**config.mk**
```make
export PLATFORM = asap7
export DESIGN_NAME = bec_io_bridge
export DESIGN_NICKNAME = d
export VERILOG_FILES = /design/src/rtl/bec_io_bridge.sv
export SDC_FILE = /design/constraint.sdc
export NUM_CORES = 2
export LEC_CHECK = 0
export BUFFER_PORTS_ARGS = -buffer_cell BUFx4_ASAP7_75t_R
export CORE_MARGIN = 2.5
export CORE_UTILIZATION = 28
export CORNER = WC
export CTS_CLUSTER_DIAMETER = 20
export CTS_CLUSTER_SIZE = 40
export DETAILED_ROUTE_END_ITERATION = 10
export GPL_TIMING_DRIVEN = 0
export HOLD_SLACK_MARGIN = 15.0
export PLACE_DENSITY_LB_ADDON = 0.2
export SETUP_SLACK_MARGIN = 20.0
export SYNTH_ARGS = -nofsm -noshare
export SYNTH_HDL_FRONTEND = slang
export SYNTH_SLANG_ARGS = --single-unit
```
**constraint.sdc**
```tcl
# times in ps, capacitances in fF
create_clock -name wb_clk_i -period 570 [get_ports wb_clk_i]
set_input_delay 28.5 -clock wb_clk_i [delete_from_list [all_inputs] [get_ports wb_clk_i]]
set_output_delay 28.5 -clock wb_clk_i [all_outputs]
set_load 2 [all_outputs]
```
**src/rtl/bec_io_bridge.sv**
```systemverilog
//------------------------------------------------------------------------------
// Module  : bec_io_bridge
// Brief   : Serial-to-parallel operand loader, key-bit handshake and serial
//           result unloader wrapped around a 163-bit BEC arithmetic core.
//           Optional PROC watchdog: define BEC_IO_BRIDGE_TIMEOUT_EN.
// Revision: 1.0 - initial release
//------------------------------------------------------------------------------
`timescale 1ns/1ps
`default_nettype none

module bec_io_bridge (
    input  logic         wb_clk_i,
    input  logic         wb_rst_ni,
    input  logic         upload_req,
    input  logic         w1,
    input  logic         z1,
    input  logic         w2,
    input  logic         z2,
    input  logic         inv_w0,
    input  logic         d,
    input  logic         ki,
    input  logic         master_ena_proc,
    output logic         load_data,
    output logic         next_key,
    output logic [3:0]   becStatus,
    output logic         slv_done,
    output logic         wout,
    output logic         zout,
    output logic [162:0] core_w1,
    output logic [162:0] core_z1,
    output logic [162:0] core_w2,
    output logic [162:0] core_z2,
    output logic [162:0] core_inv_w0,
    output logic [162:0] core_d,
    output logic         core_start,
    input  logic         core_key_req,
    output logic         core_key_bit,
    input  logic         core_done,
    input  logic [162:0] core_wout,
    input  logic [162:0] core_zout
);

    localparam logic [7:0] C_LD_LAST = 8'd162;
    localparam logic [7:0] C_KEY_MAX = 8'd163;
    localparam logic [7:0] C_UN_LAST = 8'd163;

    typedef enum logic [2:0] {
        S_IDLE   = 3'd0,
        S_LOAD   = 3'd1,
        S_LDONE  = 3'd2,
        S_PROC   = 3'd3,
        S_UNLOAD = 3'd4
    } state_t;

    state_t         r_state;
    state_t         w_next;
    logic [7:0]     r_ld_cnt;
    logic [7:0]     r_key_cnt;
    logic [7:0]     r_un_cnt;
    logic           r_err;
    logic           r_core_start;
    logic           r_slv_done;
    logic [162:0]   r_wsh;
    logic [162:0]   r_zsh;
    logic           w_in_proc;
    logic           w_next_key;
    logic           w_key_ovf;
    logic           w_err_set;
    logic           w_timeout;
    logic           w_un_active;
    logic           w_un_last;

`ifdef BEC_IO_BRIDGE_TIMEOUT_EN
    logic [15:0]    r_wdog;

    always_ff @(posedge wb_clk_i or negedge wb_rst_ni) begin
        if (!wb_rst_ni) begin
            r_wdog <= 16'd0;
        end else if (r_state == S_PROC) begin
            r_wdog <= r_wdog + 16'd1;
        end else begin
            r_wdog <= 16'd0;
        end
    end

    assign w_timeout = w_in_proc && (r_wdog == 16'hFFFF);
`else
    assign w_timeout = 1'b0;
`endif

    assign w_in_proc   = (r_state == S_PROC);
    assign w_next_key  = w_in_proc && core_key_req && (r_key_cnt < C_KEY_MAX);
    assign w_key_ovf   = w_in_proc && core_key_req && (r_key_cnt >= C_KEY_MAX);
    // Cycle 0 of UNLOAD carries the slv_done pulse; bits follow from cycle 1.
    assign w_un_active = (r_state == S_UNLOAD) && (r_un_cnt != 8'd0);
    assign w_un_last   = (r_state == S_UNLOAD) && (r_un_cnt == C_UN_LAST);

    always_comb begin
        w_next    = r_state;
        w_err_set = 1'b0;
        case (r_state)
            S_IDLE: begin
                if (upload_req) w_next = S_LOAD;
            end
            S_LOAD: begin
                if (r_ld_cnt == C_LD_LAST) w_next = S_LDONE;
            end
            S_LDONE: begin
                if (master_ena_proc) w_next = S_PROC;
            end
            S_PROC: begin
                if (core_done) begin
                    w_next = S_UNLOAD;
                end else if (!master_ena_proc || w_timeout) begin
                    w_next    = S_IDLE;
                    w_err_set = 1'b1;
                end
            end
            S_UNLOAD: begin
                if (r_un_cnt == C_UN_LAST) w_next = S_IDLE;
            end
            default: w_next = S_IDLE;
        endcase
    end

    always_ff @(posedge wb_clk_i or negedge wb_rst_ni) begin
        if (!wb_rst_ni) begin
            r_state      <= S_IDLE;
            r_ld_cnt     <= 8'd0;
            r_key_cnt    <= 8'd0;
            r_un_cnt     <= 8'd0;
            r_err        <= 1'b0;
            r_core_start <= 1'b0;
            r_slv_done   <= 1'b0;
            r_wsh        <= '0;
            r_zsh        <= '0;
            core_w1      <= '0;
            core_z1      <= '0;
            core_w2      <= '0;
            core_z2      <= '0;
            core_inv_w0  <= '0;
            core_d       <= '0;
        end else begin
            r_state      <= w_next;
            r_core_start <= (r_state == S_LDONE) && (w_next == S_PROC);
            r_slv_done   <= w_in_proc && (w_next == S_UNLOAD);

            if ((r_state == S_IDLE) && (w_next == S_LOAD)) begin
                r_err <= 1'b0;
            end else if (w_err_set || w_key_ovf) begin
                r_err <= 1'b1;
            end

            if (r_state == S_LOAD) begin
                core_w1     <= {core_w1[161:0],     w1};
                core_z1     <= {core_z1[161:0],     z1};
                core_w2     <= {core_w2[161:0],     w2};
                core_z2     <= {core_z2[161:0],     z2};
                core_inv_w0 <= {core_inv_w0[161:0], inv_w0};
                core_d      <= {core_d[161:0],      d};
                r_ld_cnt    <= (r_ld_cnt == C_LD_LAST) ? 8'd0 : r_ld_cnt + 8'd1;
            end

            if (!w_in_proc) begin
                r_key_cnt <= 8'd0;
            end else if (w_next_key) begin
                r_key_cnt <= r_key_cnt + 8'd1;
            end

            if (w_in_proc && core_done) begin
                r_wsh    <= core_wout;
                r_zsh    <= core_zout;
                r_un_cnt <= 8'd0;
            end else if (r_state == S_UNLOAD) begin
                r_un_cnt <= (r_un_cnt == C_UN_LAST) ? 8'd0 : r_un_cnt + 8'd1;
                if (r_un_cnt != 8'd0) begin
                    r_wsh <= {r_wsh[161:0], 1'b0};
                    r_zsh <= {r_zsh[161:0], 1'b0};
                end
            end
        end
    end

    assign load_data    = (r_state == S_LOAD);
    assign next_key     = w_next_key;
    assign core_key_bit = w_in_proc && ki;
    assign core_start   = r_core_start;
    assign slv_done     = r_slv_done;
    assign wout         = w_un_active && r_wsh[162];
    assign zout         = w_un_active && r_zsh[162];
    assign becStatus    = {r_err, (r_state == S_LDONE), w_in_proc, w_un_last};

endmodule

`default_nettype wire

```
==> flow_summary.toml <==
[power_and_ir_drop]
pwr-share-clk = 0.129
p_sw_frac = 0.358
ir_drop_v = 0.00383
leakagePower_nw = 13800
seqPwrFrac = 0.374
internal-power_w = 0.00668
p_switching_w = 0.00373
combPwrFrac = 0.497
powerDensity_mw_per_mm2 = 8100

[sta]
maxSlewViolCount = 0
setup_tns_ps = 0
hold_viol = 0
max_slew_margin = 0.0956
finalSetupViolations = 0
layout_min_cycle_time_ps = 549
timing.final.ws_setup_ps = 21.2
rsz0062_at_grt = "true"
achievable-frequency_mhz = 1820
worst_pin_slew_ps = 289
fin_crit_sh = 0.963
finClkSkew_ps = 20.6

[clock_network]
clkTransAtPathRegs_ps = 41
numCtsBuffers = 42
cts_tree = "done"
root_buffer = "BUFx16f"
clockBufferDepth = 3
clock-sinks = 1334
h-tree-depth = 2
clock_latency_ps = 148

[worst_setup_path]
slowest_delay_ps = 84
critPathSlowestCell = "BUFx24"
start_kind = "primary input"
cp.required_ps = 730
arrival_ps = 709
cp-end-kind = "asynchronous set/reset pin"
worstSetupPathType = "primary input to asynchronous set/reset pin"
critPathBufInv = 11
crit_fanout = 89
cpLargestDelayFamily = "buffers and inverters"
path_cells = "BUFx2, BUFx2, BUFx2, BUFx2, BUFx12, BUFx2, BUFx8, BUFx24, BUFx24, BUFx24, BUFx24"
cpMostUsedCell = "BUFx2"

[yosys]
ys_seq_elements = 1334
synthTopCellsByArea = "DFFASRHQNx1 (53%), OA21x2 (11%), NAND2x1 (9.0%), OA31x2 (7.5%), AND2x2 (6.1%)"
synth_area_um2 = 950
synth_cells = 6438
async_reset_ff_frac = 1.00
yosysTopAreaCell = "DFFASRHQNx1"
seq_area_frac_synth = 0.532
synth_flop_cell = "DFFASRHQNx1"
synth_cell_types = 32
yosysWarnings = 1
synth_top_area_frac = 0.532
avgSynthCellArea_um2 = 0.148

[route]
num_vias = 73400
drt_iter0_drc = 1243
top_layer = "M6"
routed_via_density = 6.64
wl_per_cell_um = 3.00
wl_m2_um = 11800
wl_m4_um = 4780
antenna_left = 0
drt-total-wl_um = 33100
drc = 0
first_pass_iters = 4
wl_m3_um = 15000

[layout]
final_area_mm2 = 0.00129
final_cell_mix = "BUFx2 (1412), DFFASRHQNx1 (1334), TIEHIx1 (1334)"
antennaDiodeCount = 0
seqCellArea_um2 = 506
drive_gt1_frac = 0.484
fin_nets = 10700
multiInputGateArea_um2 = 354
final_util = 0.381
area_delta_synth_final_pct = 35.5
fillers = 16300
mostFrequentLayoutCell = "BUFx2"

[grt]
grt_start_max_net_pins = 95
grt_use_total = 0.0950
grt_pass1_wl_um = 45800
first_global_vias = 65900
grt-ovfl-total = 0

[placement]
place_area_mm2 = 0.00117
post-place-ws_ps = -139
place_congestion = 0.574
port_buffers = 1327
hpwl_um = 25800

[floorplan]
ios = 1328
die_area_mm2 = 0.00400
coreArea_mm2 = 0.00338
die_w_um = 63.3
die_y_um = 63.3
rows = 215
initial_core_util = 0.281

[run]
cap_violations = 0

[min_path]
hold_class = "primary input to flip-flop"

[run_status]
status = "finished clean"
power by group through the flow:
stage,clock [W],combinational (W),sequential (W)
2_1_floorplan,0,0.00314,0.00390
3_3_place_gp,0,0.00506,0.00408
3_5_place_dp,0,0.00508,0.00396
4_1_cts,0.00137,0.00525,0.00391
5_1_grt,0.00143,0.00547,0.00395
6_report,0.00134,0.00518,0.00390
registers in the layout, indices dropped and copies added, names as in the netlist, 3 cells and up:
signal and cells:
core_z1 163, r_wsh 163, core_w2 163, core_d 163, r_state 3, core_inv_w0 163
core_w1 163, r_zsh 163, core_z2 163, r_ld_cnt 8, r_un_cnt 8, r_key_cnt 8
worst min-delay path: stages:
cell and delay [ps]:
BUFx2 24, BUFx2 28, BUFx4 38, BUFx2 28, AND2x2 29, OA31x2 35
synthesized netlist by cell type (3+ instances only):
library cell / number
AND2x2: 662
OA31x2: 324
BUFx3: 170
OA21x2: 980
OR3x1: 336
OAI21x1: 5
OA211x2: 3
NAND2x1: 976
BUFx4f: 15
BUFx2: 220
XOR2x2: 6
DFFASRHQNx1: 1334
AO21x1: 15
OR4x1: 9
AND4x1: 9
BUFx6f: 3
OR5x1: 6
NOR2x1: 9
AND3x1: 13
INVx1: 1321
AOI21x1: 6
through the flow:
| stage | total power [W] | hold slack [ps] | cells |
|---|---|---|---|
| after global placement | 0.00913 | 66.8 | 9745 |
| final | 0.0104 | 39.1 | 11100 |
| after CTS | 0.0105 | 15.0 | 11000 |
| after global routing | 0.0108 | 24.0 | 11100 |
| after floorplan | 0.00704 | 0.252 | 7771 |
| after detailed placement | 0.00905 | 53.4 | 9761 |
what timing repair did:
item | in CTS | in global routing
pin swaps | 4 | 2
hold buffers | 1196 | 0
setup buffers | 29 | 9
endpoints found under the hold margin | 659 | 0
gates cloned | 0 | 6
endpoints found under the setup margin | 1184 | 696
layer usage:
layer | up-vias | GRT usage
M7 | - | 0
M1 | 26300 | -
M5 | 6 | 0.0234
M2 | 42000 | 0.203
M4 | 774 | 0.0561
M3 | 4407 | 0.185
M6 | 0 | 0
path summary, 6_finish.rpt:
path	endpoint	start	cells past startpoint	slack (ps)
hold / removal	r_wsh[152]$_DFFE_PN0P_	core_wout[152]	6	39
min in group asynchronous	core_w2[113]$_DFFE_PN0P_	wb_rst_ni	7	48
hold reg to reg	core_inv_w0[99]$_DFFE_PN0P_	core_inv_w0[98]$_DFFE_PN0P_	2	82
setup / recovery	core_d[132]$_DFFE_PN0P_	wb_rst_ni	11	21
max in group wb_clk_i	r_wsh[79]$_DFFE_PN0P_	r_state[0]$_DFF_PN0_	10	30
setup reg to reg	r_wsh[79]$_DFFE_PN0P_	r_state[0]$_DFF_PN0_	10	30
cells by family (layout without fill, tap and decap cells):
logic type,count (synthesis),after routing,share of synthesized area
AND/OR/NAND/NOR,2026,2026,0.187
AO/OA/AOI/OAI,1338,1338,0.184
flip-flops,1334,1334,0.532
other,1,1334,0.0000460
XOR/XNOR,7,7,0.00118
buffers and inverters,1732,4368,0.0958
area by class of cell:
cell class | instances | share of cell area
clock inverters | 11 | 0.00286
tie cells | 1334 | 0.0453
multi-input cells | 3371 | 0.275
plain buffers | 407 | 0.0280
inverters | 1324 | 0.0451
flip-flops and latches | 1334 | 0.393
clock buffers | 43 | 0.0142
repair buffers | 2583 | 0.182
well taps | 647 | 0.0146
Note: power is estimated with default switching activity, not from simulation.
